`src/rtl/seg_display_scanner.sv`:
```
// Multiplexed N-digit seven-segment driver with a sequential shift-add-3 BCD converter,
// hex mode, leading-zero blanking, overflow dashes, per-digit blink and decimal points.
module seg_display_scanner #(
  parameter int NUM_DIGITS   = 4,
  parameter int VAL_WIDTH    = 16,
  parameter int SCAN_DIV     = 100000,
  parameter int BLINK_FRAMES = 64
) (
  input  logic                  clk,
  input  logic                  reset,
  input  logic [VAL_WIDTH-1:0]  val_in,
  input  logic                  val_valid,
  input  logic                  hex_mode,
  output logic                  busy,
  input  logic                  lz_blank,
  input  logic [NUM_DIGITS-1:0] dp_in,
  input  logic [NUM_DIGITS-1:0] blink_en,
  output logic [NUM_DIGITS-1:0] an,
  output logic [6:0]            seg,
  output logic                  dp
);

  localparam int BCD_W   = 4 * NUM_DIGITS;
  localparam int PAD_W   = (VAL_WIDTH > BCD_W) ? VAL_WIDTH : BCD_W;
  localparam int CNT_W   = $clog2(VAL_WIDTH + 1);
  localparam int PRE_W   = $clog2(SCAN_DIV);
  localparam int PHASE_W = $clog2(2 * NUM_DIGITS);
  localparam int FRAME_W = $clog2(BLINK_FRAMES + 1);
  localparam int DIG_W   = $clog2(NUM_DIGITS);

  typedef enum logic [1:0] {IDLE, CONV, COMMIT} state_t;

  state_t               state;
  logic [VAL_WIDTH-1:0] cap_val;
  logic                 cap_hex;
  logic [BCD_W-1:0]     bcd;
  logic [BCD_W-1:0]     bcd_adj;
  logic                 ovf_acc;
  logic [CNT_W-1:0]     bit_cnt;
  logic [BCD_W-1:0]     digits;
  logic                 overflow;
  logic [PAD_W-1:0]     cap_pad;
  logic [BCD_W-1:0]     hex_digits;
  logic                 hex_ovf;

  logic [PRE_W-1:0]     prescale;
  logic [PHASE_W-1:0]   phase;
  logic [FRAME_W-1:0]   frame_cnt;
  logic                 blink_phase;

  logic [3:0]           digit_arr [NUM_DIGITS];
  logic [NUM_DIGITS-1:0] lead_zero;
  logic [DIG_W-1:0]     sel;
  logic [NUM_DIGITS-1:0] an_nxt;
  logic [6:0]           seg_nxt;
  logic                 dp_nxt;

  function automatic logic [6:0] glyph(input logic [3:0] d);
    case (d)
      4'h0: glyph = 7'h40;
      4'h1: glyph = 7'h79;
      4'h2: glyph = 7'h24;
      4'h3: glyph = 7'h30;
      4'h4: glyph = 7'h19;
      4'h5: glyph = 7'h12;
      4'h6: glyph = 7'h02;
      4'h7: glyph = 7'h78;
      4'h8: glyph = 7'h00;
      4'h9: glyph = 7'h10;
      4'hA: glyph = 7'h08;
      4'hB: glyph = 7'h03;
      4'hC: glyph = 7'h46;
      4'hD: glyph = 7'h21;
      4'hE: glyph = 7'h06;
      default: glyph = 7'h0E;
    endcase
  endfunction

  // Add-3 correction is applied before the shift, so every nibble stays a legal BCD digit.
  always_comb begin
    bcd_adj = bcd;
    for (int i = 0; i < NUM_DIGITS; i++) begin
      if (bcd[4*i +: 4] >= 4'd5) bcd_adj[4*i +: 4] = bcd[4*i +: 4] + 4'd3;
    end
  end

  always_comb begin
    cap_pad    = PAD_W'(cap_val);
    hex_digits = cap_pad[BCD_W-1:0];
    hex_ovf    = 1'b0;
    for (int i = BCD_W; i < PAD_W; i++) hex_ovf = hex_ovf | cap_pad[i];
  end

  // Digits and overflow only change in COMMIT, so the display never sees a half-converted value.
  always_ff @(posedge clk) begin
    if (!reset) begin
      state    <= IDLE;
      busy     <= 1'b0;
      cap_val  <= '0;
      cap_hex  <= 1'b0;
      bcd      <= '0;
      ovf_acc  <= 1'b0;
      bit_cnt  <= '0;
      digits   <= '0;
      overflow <= 1'b0;
    end else begin
      case (state)
        IDLE: begin
          if (val_valid) begin
            cap_val <= val_in;
            cap_hex <= hex_mode;
            bcd     <= '0;
            ovf_acc <= 1'b0;
            bit_cnt <= '0;
            busy    <= 1'b1;
            state   <= hex_mode ? COMMIT : CONV;
          end
        end
        CONV: begin
          bcd     <= {bcd_adj[BCD_W-2:0], cap_val[VAL_WIDTH-1]};
          cap_val <= cap_val << 1;
          ovf_acc <= ovf_acc | bcd_adj[BCD_W-1];
          bit_cnt <= bit_cnt + CNT_W'(1);
          if (bit_cnt == CNT_W'(VAL_WIDTH - 1)) state <= COMMIT;
        end
        COMMIT: begin
          digits   <= cap_hex ? hex_digits : bcd;
          overflow <= cap_hex ? hex_ovf : ovf_acc;
          busy     <= 1'b0;
          state    <= IDLE;
        end
        default: begin
          busy  <= 1'b0;
          state <= IDLE;
        end
      endcase
    end
  end

  always_ff @(posedge clk) begin
    if (!reset) begin
      prescale    <= '0;
      phase       <= '0;
      frame_cnt   <= '0;
      blink_phase <= 1'b0;
    end else if (prescale == PRE_W'(SCAN_DIV - 1)) begin
      prescale <= '0;
      if (phase == PHASE_W'(2 * NUM_DIGITS - 1)) begin
        phase <= '0;
        if (frame_cnt == FRAME_W'(BLINK_FRAMES - 1)) begin
          frame_cnt   <= '0;
          blink_phase <= ~blink_phase;
        end else begin
          frame_cnt <= frame_cnt + FRAME_W'(1);
        end
      end else begin
        phase <= phase + PHASE_W'(1);
      end
    end else begin
      prescale <= prescale + PRE_W'(1);
    end
  end

  // A digit is a leading zero when it and every digit to its left are zero; digit 0 never is.
  always_comb begin
    logic run;
    run = 1'b1;
    lead_zero = '0;
    for (int i = 0; i < NUM_DIGITS; i++) digit_arr[i] = digits[4*i +: 4];
    for (int i = NUM_DIGITS - 1; i >= 1; i--) begin
      run = run && (digits[4*i +: 4] == 4'd0);
      lead_zero[i] = run;
    end
  end

  always_comb begin
    sel     = DIG_W'(NUM_DIGITS - 1) - DIG_W'(phase >> 1);
    an_nxt  = '1;
    seg_nxt = 7'h7F;
    dp_nxt  = 1'b1;
    if (phase[0]) begin
      an_nxt = ~(NUM_DIGITS'(1) << sel);
      if (overflow) begin
        seg_nxt = 7'h3F;
        dp_nxt  = ~dp_in[sel];
      end else if (blink_en[sel] && blink_phase) begin
        seg_nxt = 7'h7F;
      end else if (lz_blank && lead_zero[sel]) begin
        dp_nxt = ~dp_in[sel];
      end else begin
        seg_nxt = glyph(digit_arr[sel]);
        dp_nxt  = ~dp_in[sel];
      end
    end
  end

  always_ff @(posedge clk) begin
    if (!reset) begin
      an  <= '1;
      seg <= 7'h7F;
      dp  <= 1'b1;
    end else begin
      an  <= an_nxt;
      seg <= seg_nxt;
      dp  <= dp_nxt;
    end
  end

endmodule

```
`config.mk`:
```
export PLATFORM = asap7
export DESIGN_NAME = seg_display_scanner
export DESIGN_NICKNAME = d
export VERILOG_FILES = /design/src/rtl/seg_display_scanner.sv
export SDC_FILE = /design/constraint.sdc
export NUM_CORES = 1
export LEC_CHECK = 0
export BUFFER_PORTS_ARGS = -buffer_cell BUFx2_ASAP7_75t_R
export CAP_MARGIN = 10
export CORE_UTILIZATION = 50
export CORNER = TC
export CTS_BUF_LIST = BUFx8_ASAP7_75t_R
export CTS_CLUSTER_DIAMETER = 50
export DETAILED_ROUTE_END_ITERATION = 7
export HOLD_SLACK_MARGIN = 6.0
export PLACE_DENSITY_LB_ADDON = 0.05
export SETUP_SLACK_MARGIN = 2.0
export SLEW_MARGIN = 20
export SYNTH_ARGS = -nofsm -noshare
export SYNTH_HDL_FRONTEND = slang
export SYNTH_SLANG_ARGS = --single-unit
```
`constraint.sdc`:
```
# times in ps, capacitances in fF
create_clock -name clk -period 820 [get_ports clk]
set_input_delay 205 -clock clk [delete_from_list [all_inputs] [get_ports clk]]
set_output_delay 205 -clock clk [all_outputs]
set_load 5 [all_outputs]
```
==> results of run 1 <==
## kinds of logic after synthesis
group	Yosys count	share of synthesized area
compound gates	174	0.268
xor+xnor	11	0.0228
flops	99	0.370
simple gates	231	0.269
fa+ha+maj	1	0.00168
buf+inv	97	0.0686
## path summary, 6_finish.rpt
| check | cells past startpoint | to | startpoint | slack, ps |
|---|---|---|---|---|
| hold / removal | 1 | frame_cnt[3] | frame_cnt[3] | 56 |
| setup / recovery | 5 | seg[6] | phase[2] | 419 |
| hold reg to reg | 1 | frame_cnt[3] | frame_cnt[3] | 56 |
| setup reg to reg | 5 | seg[6] | phase[2] | 419 |
## worst register-to-register path: stages, from the launching register on
cell,delay (ps)
DFFHQNx1,109
INVx1,109
AO211x2,70
AND2x2,37
AND4x1,36
OA31x2,29
## per-layer routing
metal	global-route usage	wire length (um)
M7	0	0
M6	0	0
M4	0.0206	77
M5	0.0244	28
M2	0.183	556
M3	0.161	659
## power by group
part	switching [mW]	internal (mW)	leakage, nW
Sequential	0.00670	0.150	21.8
Clock	0.0518	0.0448	2.95
Combinational	0.0208	0.0193	51.7
## per-stage QoR
| step | setup WS [ps] | cell area (um^2) | hold WS, ps | instances | utilization |
|---|---|---|---|---|---|
| CTS | 421 | 83.6 | 56.7 | 730 | 0.554 |
| finish | 419 | 83.6 | 56.1 | 730 | 0.554 |
| global placement | 384 | 81.4 | 55.8 | 714 | 0.539 |
| detailed placement | 383 | 81.4 | 56.7 | 714 | 0.539 |
| floorplan | 453 | 78.0 | 53.7 | 613 | - |
| global route | 406 | 83.6 | 59.7 | 730 | 0.554 |
## cell usage in the layout, fill, tap and decap left out, drive strengths merged
cell type / netlist / routed
OR4: 7 / 7
AND2: 44 / 44
OA21: 19 / 19
OA211: 44 / 44
OAI22: 1 / 1
XOR2: 3 / 3
NOR2: 34 / 34
XNOR2: 8 / 8
AO32: 12 / 12
DFFHQN: 99 / 99
OR5: 5 / 5
OR2: 11 / 11
AO21: 60 / 60
AO221: 1 / 1
AO211: 14 / 14
NOR3: 2 / 2
OA31: 2 / 2
OR3: 21 / 21
INV: 62 / 68
AOI21: 2 / 2
AO33: 1 / 1
AND5: 5 / 5
AOI211: 4 / 4
NAND2: 57 / 57
AND3: 32 / 32
BUF: 35 / 56
AO22: 2 / 2
AOI22: 2 / 2
AO31: 3 / 3
AND4: 13 / 13
MAJ: 1 / 1
OAI21: 7 / 7
## state kept, by name (all words and copies together), names as in the netlist, 2 cells and up
signal	flops
phase	3
seg	7
bit_cnt	5
state	2
cap_pad	16
frame_cnt	7
an	4
prescale	17
bcd	16
digits	16
## final cells by class
type,instances,area [um^2],share of cell area
clock inverter,6,0.496,0.00593
sequential,99,28.9,0.345
multi-input combinational,417,43.7,0.523
timing repair buffer,46,3.43,0.0410
inverter,62,2.71,0.0324
clock buffer,10,1.75,0.0209
tap,90,2.62,0.0314
==> summary.log, run 1 <==
qor: clocking.ctsRootBufferMaster BUFx8
qor: place.port_buffers 41
qor: clocking.htreeDepth 3
qor: drt.drt_wl_total 1320 um
qor: synth.avgSynthCellArea 0.127 um^2
qor: worst_setup_path.critical_path.max_stage_delay 109 ps
qor: drt.dr_total_vias 5111
qor: floorplan.std_cell_core_area 151 um^2
qor: worst_setup_path.worst_setup_path_end_kind register
qor: status.outcome complete, no violations
qor: timing.finalSetupViolations 0
qor: synth.synth.area.top_cells DFFHQNx1, AO21x1, OA211x2
qor: drt.drt_first_pass_iters 3
qor: power_and_ir_drop.power.density 3510 nW/um^2
qor: job.max_cap_viol_count 0
qor: synth.asyncSetResetFlopFracSynth 0
qor: grt.groute.usage.overall 0.0802
qor: power_and_ir_drop.leakagePower 76.5 nW
qor: synth.postSynthNetCount 642
qor: synth.yosys_warnings 1
qor: power_and_ir_drop.power.total 0.294 mW
qor: place.gp_congestion 0.525
qor: clocking.clk-insertion-delay-late 56 ps
qor: timing.worst_pin_slew 190 ps
qor: drt.route.detailed.drc 0
qor: hold_path.hold_path.class reg -> reg
qor: timing.report.final.hold_viol_count 0
qor: drt.detailedRoute.firstIterationViolations 145
qor: cells_and_area.share_of_layout_cells_above_drive_strength_1 0.331
qor: synth.synth_cells 613
qor: synth.ys_dominant_reg_cell DFFHQNx1
qor: grt.number_of_global_route_vias_before_repair 4811
qor: floorplan.overall_die_area 210 um^2
qor: timing.slew_headroom 0.405
qor: grt.grt_start_max_net_pins 81
qor: clocking.number_of_setup_buffers_added_after_cts 0
qor: place.place.detailed.hpwl 934 um
qor: worst_setup_path.setup.worst_path.start_class register
qor: clocking.tritoncts.num_buffers 9
qor: timing.achievable-frequency 2490 MHz
qor: floorplan.floorplan.die.height 14.5 um
qor: cells_and_area.syn_to_final_growth 7.26%
qor: synth.synth.ff_latch_count 99
qor: cells_and_area.number_of_nets_in_the_finished_design 664
qor: synth.synth_sequential_area_ratio 0.370
qor: floorplan.io_pins 42
qor: synth.synth.most_common_cell DFFHQNx1
qor: synth.synthesis.area 78.0 um^2
qor: floorplan.die_x 14.5 um
qor: worst_setup_path.critical_path_buf_inv_count 1
qor: clocking.clk_path_buf_depth 2
qor: clocking.clock-sinks 99
qor: clocking.path_clk_slew 19 ps
qor: timing.grt_setup_unrepaired false
qor: worst_setup_path.worst_path_max_delay_cell DFFHQNx1
qor: worst_setup_path.worst-endpoint-required 864 ps
qor: grt.global_route_wire_length_before_repair 2230 um
qor: clocking.post_cts_hold_buffer_count 0
qor: timing.sum_neg_setup_slack 0 ps
qor: power_and_ir_drop.worst_ir_drop_vdd 0.00106 V
qor: drt.drtAntennaViolNets 0
qor: timing.finalCritPeriodShare 0.489
qor: timing.final-max-slew-violation-count 0
qor: grt.overall_overflow_remaining_after_global_route 0
qor: floorplan.start_util 0.517
qor: worst_setup_path.timing.setup.critical_path_class reg -> reg
qor: worst_setup_path.timing.critical_path.max_delay_family flip-flops
qor: timing.timing.clock.skew 3.69 ps
qor: clocking.cts_tree done
qor: drt.post_dr_vias_cell 7.00
qor: worst_setup_path.crit_fanout 22
qor: cells_and_area.num_antenna_cells 0
qor: cells_and_area.fillers 830
qor: synth.synthDominantCellAreaShare 0.370
qor: floorplan.fp-row-count 45
qor: worst_setup_path.worstPathArrival 445 ps
qor: synth.synth.top_cells.by_count DFFHQNx1, INVx1, AO21x1
qor: worst_setup_path.crit_chain INVx1 -> AO211x2 -> AND2x2 -> AND4x1 -> OA31x2
qor: synth.yosys.area.top_type DFFHQNx1
qor: timing.period_needed 401 ps
qor: synth.synth_cell_type_count 36
qor: drt.route.detailed.wl_per_inst 1.81 um
qor: clocking.postCtsResizedCells 0
Power figures use the tool's default switching activity.
==> run 2, diff against run 1 <==
clock period = 390 ps   (was 820 ps; I/O delays follow)
==> summary.log, run 2 (synthesis gave the netlist of run 1 again) <==
qor: timing.worst_pin_slew 154 ps [was 190 ps]
qor: grt.number_of_global_route_vias_before_repair 4843 [was 4811]
qor: clocking.ctsRootBufferMaster BUFx8 [unchanged]
qor: grt.global_route_wire_length_before_repair 2170 um [was 2230 um]
qor: worst_setup_path.timing.setup.critical_path_class reg -> reg [unchanged]
qor: worst_setup_path.critical-path-top-cell-by-count OR5x1
qor: cells_and_area.number_of_nets_in_the_finished_design 667 [was 664]
qor: drt.dr_total_vias 5217 [was 5111]
qor: drt.post_dr_vias_cell 7.12 [was 7.00]
qor: timing.finalCritPeriodShare 0.842 [was 0.489]
qor: drt.drt_first_pass_iters 4 [was 3]
qor: worst_setup_path.worstPathArrival 373 ps [was 445 ps]
qor: clocking.cts_tree done [unchanged]
qor: clocking.postCtsResizedCells 0 [unchanged]
qor: cells_and_area.register_ranked_first_by_flip_flop_count prescale [unchanged]
qor: power_and_ir_drop.power.total 0.614 mW [was 0.294 mW]
qor: power_and_ir_drop.power.density 7300 nW/um^2 [was 3510 nW/um^2]
qor: floorplan.fp-row-count 45 [unchanged]
qor: cells_and_area.final_cell_mix DFFHQNx1, INVx1, AO21x1, NAND2x1 [unchanged]
qor: clocking.clk_path_buf_depth 2 [unchanged]
qor: floorplan.start_util 0.517 [unchanged]
qor: floorplan.die_x 14.5 um [unchanged]
qor: timing.slew_headroom 0.519 [was 0.405]
qor: timing.grt_setup_unrepaired false [unchanged]
qor: drt.sum_of_m4_wire_segment_lengths_after_detailed_routing 93 um [was 77 um]
qor: timing.final-max-slew-violation-count 0 [unchanged]
qor: worst_setup_path.crit_fanout 9 [was 22]
qor: timing.worst_hold_check_slack 56.8 ps [was 56.1 ps]
qor: grt.grt_start_max_net_pins 80 [was 81]
qor: timing.achievable-frequency 3040 MHz [was 2490 MHz]
qor: cells_and_area.num_antenna_cells 0 [unchanged]
qor: timing.period_needed 329 ps [was 401 ps]
qor: timing.finalSetupViolations 0 [unchanged]
qor: floorplan.floorplan.die.height 14.5 um [unchanged]
qor: place.place.detailed.hpwl 926 um [was 934 um]
qor: clocking.tritoncts.num_buffers 9 [unchanged]
qor: hold_path.hold_path.class reg -> reg [unchanged]
qor: drt.route.detailed.wl_per_inst 1.78 um [was 1.81 um]
qor: drt.route.detailed.drc 0 [unchanged]
qor: cells_and_area.share_of_layout_cells_above_drive_strength_1 0.336 [was 0.331]
qor: worst_setup_path.worstRegToRegCells 5 [unchanged]
qor: worst_setup_path.critical_path.max_stage_delay 79 ps [was 109 ps]
qor: cells_and_area.fillers 806 [was 830]
qor: timing.timing.clock.skew 4.08 ps [was 3.69 ps]
qor: floorplan.io_pins 42 [unchanged]
qor: clocking.number_of_setup_buffers_added_after_cts 0 [unchanged]
qor: power_and_ir_drop.worst_ir_drop_vdd 0.00315 V [was 0.00106 V]
qor: drt.dr_wl_m3 651 um [was 659 um]
qor: worst_setup_path.worst_path_max_delay_cell OR5x1 [was DFFHQNx1]
qor: grt.groute.usage.overall 0.0784 [was 0.0802]
qor: cells_and_area.flip_flop_count_of_the_largest_register_all_copies_and_words_added 17 [unchanged]
qor: cells_and_area.layout.cells.most_common DFFHQNx1 [unchanged]
qor: job.max_cap_viol_count 0 [unchanged]
qor: drt.drtAntennaViolNets 0 [unchanged]
qor: timing.report.final.hold_viol_count 0 [unchanged]
qor: clocking.path_clk_slew 19 ps [about the same]
qor: drt.drt_wl_total 1300 um [was 1320 um]
qor: hold_path.hold-path-cell-count 1 [unchanged]
qor: cells_and_area.syn_to_final_growth 7.95% [was 7.26%]
qor: power_and_ir_drop.leakagePower 77.2 nW [was 76.5 nW]
qor: clocking.clock-sinks 99 [unchanged]
qor: clocking.post_cts_hold_buffer_count 0 [unchanged]
qor: cells_and_area.fin_util 0.558 [was 0.554]
qor: cells_and_area.sequential_cell_area 28.9 um^2 [unchanged]
qor: floorplan.std_cell_core_area 151 um^2 [unchanged]
qor: place.port_buffers 41 [unchanged]
qor: place.gp_congestion 0.540 [was 0.525]
qor: timing.sum_neg_setup_slack 0 ps [unchanged]
qor: clocking.htreeDepth 3 [unchanged]
qor: status.outcome complete, no violations [unchanged]
qor: cells_and_area.multi_input_comb_area 43.7 um^2 [unchanged]
qor: floorplan.overall_die_area 210 um^2 [unchanged]
qor: drt.wl_m2 531 um [was 556 um]
qor: grt.overall_overflow_remaining_after_global_route 0 [unchanged]
qor: worst_setup_path.crit_chain OR5x1 -> OR5x1 -> OR4x1 -> NAND2x1 -> AND3x2 [was INVx1 -> AO211x2 -> AND2x2 -> AND4x1 -> OA31x2]
qor: worst_setup_path.setup.worst_path.start_class register [unchanged]
qor: drt.detailedRoute.firstIterationViolations 163 [was 145]
qor: worst_setup_path.worst_setup_path_end_kind register [unchanged]
qor: clocking.clk-insertion-delay-late 57 ps [was 56 ps]
qor: worst_setup_path.worst-endpoint-required 434 ps [was 864 ps]
==> run 2: path summary, 6_finish.rpt <==
check | slack [ps] | start | end
max reg2reg | 61 | prescale[0] | prescale[16]
min reg2reg | 57 | frame_cnt[3] | frame_cnt[3]
min | 57 | frame_cnt[3] | frame_cnt[3]
max | 61 | prescale[0] | prescale[16]
==> run 2: report_power, final <==
group | internal [mW] | total (mW) | switching [mW]
Clock | 0.0881 | 0.200 | 0.112
Combinational | 0.0411 | 0.0856 | 0.0444
Sequential | 0.316 | 0.329 | 0.0129
==> run 2: per-stage QoR <==
step	std cells	worst slack, ps	instance area, um^2
final	733	61.5	84.2
after detailed placement	717	59.7	81.8
after floorplan	613	80.6	78.0
after CTS	733	62.7	84.2
after global placement	717	64.0	81.8
after global routing	733	52.8	84.2
==> run 2: cell type report <==
class	count	area share
clock buffer	9	0.0187
clock inverter	7	0.00988
inverter	62	0.0322
multi-input combinational	417	0.520
sequential	99	0.343
tap	90	0.0312
timing repair buffer	49	0.0452
==> run 2: per-layer routing <==
metal,part of all wire,up-vias,GRT usage
M1,-,2194,-
M2,0.41,2800,0.169
M3,0.50,197,0.162
M4,0.071,26,0.0285
M5,0.020,0,0.0204
M6,0,0,0
M7,0,-,0
==> run 2: critical path, delay by kind of cell, from the launching register on <==
kind / cells / cell delay [ps]
flip-flops: 1 / 70
AND/OR/NAND/NOR: 5 / 245
==> run 3, diff against run 2 <==
clock period = 340 ps   (was 390 ps; I/O delays follow)
==> summary.log, run 3 (synthesis gave the netlist of run 1 again) <==
qor: place.placement.cell_area 82.2 um^2 [was 81.8 um^2]
qor: clocking.postCtsResizedCells 0 [unchanged]
qor: grt.global_route_wire_length_before_repair 2210 um [was 2170 um]
qor: clocking.clk-insertion-delay-late 57 ps [about the same]
qor: clocking.tritoncts.num_buffers 9 [unchanged]
qor: clocking.number_of_setup_buffers_added_after_cts 0 [unchanged]
qor: power_and_ir_drop.clock_power_share 0.328 [was 0.325]
qor: grt.number_of_global_route_vias_before_repair 4971 [was 4843]
qor: power_and_ir_drop.power.total 0.710 mW [was 0.614 mW]
qor: drt.wl_m2 564 um [was 531 um]
qor: cells_and_area.num_antenna_cells 0 [unchanged]
qor: cells_and_area.share_of_layout_cells_above_drive_strength_1 0.342 [was 0.336]
qor: clocking.post_cts_hold_buffer_count 0 [unchanged]
qor: place.pre_cts_slack 35.6 ps [was 59.7 ps]
qor: cells_and_area.syn_to_final_growth 8.32% [was 7.95%]
qor: timing.finalSetupViolations 0 [unchanged]
qor: floorplan.io_pins 42 [unchanged]
qor: cells_and_area.final_cell_mix DFFHQNx1, INVx1, AO21x1, NAND2x1 [unchanged]
qor: cells_and_area.layout.cells.most_common DFFHQNx1 [unchanged]
qor: floorplan.std_cell_core_area 151 um^2 [unchanged]
qor: drt.dr_wl_m3 666 um [was 651 um]
qor: timing.finalCritPeriodShare 0.892 [was 0.842]
qor: drt.drtAntennaViolNets 0 [unchanged]
qor: floorplan.start_util 0.517 [unchanged]
qor: drt.sum_of_m4_wire_segment_lengths_after_detailed_routing 77 um [was 93 um]
qor: drt.route.detailed.drc 0 [unchanged]
qor: hold_path.hold_path.class reg -> reg [unchanged]
qor: timing.timing.clock.skew 3.58 ps [was 4.08 ps]
qor: worst_setup_path.setup.worst_path.start_class register [unchanged]
qor: drt.dr_total_vias 5289 [was 5217]
qor: clocking.clk_path_buf_depth 2 [unchanged]
qor: floorplan.die_x 14.5 um [unchanged]
qor: place.gp_congestion 0.509 [was 0.540]
qor: place.place.detailed.hpwl 965 um [was 926 um]
qor: timing.worst_hold_check_slack 57.6 ps [was 56.8 ps]
qor: grt.overall_overflow_remaining_after_global_route 0 [unchanged]
qor: timing.report.final.hold_viol_count 0 [unchanged]
qor: job.max_cap_viol_count 0 [unchanged]
qor: drt.drt_wl_total 1340 um [was 1300 um]
qor: floorplan.overall_die_area 210 um^2 [unchanged]
qor: worst_setup_path.crit_fanout 9 [unchanged]
qor: worst_setup_path.timing.setup.critical_path_class reg -> reg [unchanged]
qor: timing.sum_neg_setup_slack 0 ps [unchanged]
qor: clocking.cts_tree done [unchanged]
qor: timing.period_needed 303 ps [was 329 ps]
qor: floorplan.floorplan.die.height 14.5 um [unchanged]
qor: place.port_buffers 41 [unchanged]
qor: clocking.path_clk_slew 19 ps [about the same]
qor: drt.top_layer_used M5 [unchanged]
qor: grt.grt_start_max_net_pins 65 [was 80]
qor: worst_setup_path.worstPathArrival 347 ps [was 373 ps]
qor: drt.route.detailed.wl_per_inst 1.82 um [was 1.78 um]
qor: cells_and_area.final_design_instance_area_without_fill 84.4 um^2 [was 84.2 um^2]
qor: grt.groute.usage.overall 0.0793 [was 0.0784]
qor: drt.drt_first_pass_iters 4 [unchanged]
qor: floorplan.fp-row-count 45 [unchanged]
qor: power_and_ir_drop.leakagePower 78.0 nW [was 77.2 nW]
qor: power_and_ir_drop.proportion_of_power_drawn_by_combinational_gates 0.141 [was 0.139]
qor: worst_setup_path.worst-endpoint-required 384 ps [was 434 ps]
qor: cells_and_area.flip_flop_count_of_the_largest_register_all_copies_and_words_added 17 [unchanged]
qor: timing.final-max-slew-violation-count 0 [unchanged]
qor: timing.grt_setup_unrepaired false [unchanged]
qor: cells_and_area.number_of_nets_in_the_finished_design 673 [was 667]
qor: clocking.clock-sinks 99 [unchanged]
qor: drt.post_dr_vias_cell 7.16 [was 7.12]
qor: cells_and_area.register_ranked_first_by_flip_flop_count prescale [unchanged]
qor: worst_setup_path.worst_setup_path_end_kind register [unchanged]
qor: clocking.ctsRootBufferMaster BUFx8 [unchanged]
qor: drt.detailedRoute.firstIterationViolations 143 [was 163]
qor: clocking.htreeDepth 3 [unchanged]
qor: power_and_ir_drop.worst_ir_drop_vdd 0.00253 V [was 0.00315 V]
qor: timing.worst_pin_slew 122 ps [was 154 ps]
qor: power_and_ir_drop.share_seq_of_total_power 0.532 [was 0.535]
qor: timing.finalWorstSetupSlack 36.6 ps [was 61.5 ps]
qor: timing.achievable-frequency 3300 MHz [was 3040 MHz]
qor: power_and_ir_drop.internal_power 0.518 mW [was 0.445 mW]
qor: status.outcome complete, no violations [unchanged]
qor: power_and_ir_drop.power.density 8410 nW/um^2 [was 7300 nW/um^2]
qor: power_and_ir_drop.power.share.switching 0.270 [was 0.275]
qor: timing.slew_headroom 0.619 [was 0.519]
qor: power_and_ir_drop.power.switching 0.192 mW [was 0.169 mW]
[run 3: stage by stage]
step	instances	utilization
CTS	739	0.560
detailed placement	723	0.545
finish	739	0.560
floorplan	613	-
global route	739	0.560
global placement	723	0.545
[run 3: worst paths after layout]
kind	startpoint	endpoint	slack, ps	cells after the start
worst min-delay path	frame_cnt[3]	frame_cnt[3]	58	1
worst max-delay path	prescale[1]	prescale[16]	37	5
worst min register to register	frame_cnt[3]	frame_cnt[3]	58	1
worst max register to register	prescale[1]	prescale[16]	37	5
[run 3: routing by layer]
| layer | up-vias | global-route usage |
|---|---|---|
| M1 | 2207 | - |
| M2 | 2851 | 0.173 |
| M3 | 204 | 0.163 |
| M4 | 27 | 0.0196 |
| M5 | 0 | 0.0283 |
| M6 | 0 | 0 |
| M7 | - | 0 |
[run 3: layout make-up]
| type | count | area, um^2 |
|---|---|---|
| Clock buffer | 10 | 1.75 |
| Clock inverter | 6 | 0.481 |
| Fill cell | 805 | 66.5 |
| Inverter | 62 | 2.71 |
| Multi-Input combinational cell | 417 | 43.7 |
| Sequential cell | 99 | 28.9 |
| Tap cell | 90 | 2.62 |
| Timing Repair Buffer | 55 | 4.27 |
[run 3: critical path, stage by stage, from the launching register on]
cell and delay (ps):
DFFHQNx1 65, OR5x1 51, OR5x1 75, OR4x1 54
NAND2x1 15, AND3x2 29
[run 3: power groups by stage]
| stage | Sequential (mW) | Combinational, mW | Clock, mW |
|---|---|---|---|
| after floorplan | 0.389 | 0.0872 | 0 |
| after detailed placement | 0.391 | 0.0997 | 0 |
| after global routing | 0.378 | 0.105 | 0.247 |
| after CTS | 0.378 | 0.100 | 0.236 |
| final | 0.378 | 0.0999 | 0.233 |
| after global placement | 0.391 | 0.0990 | 0 |
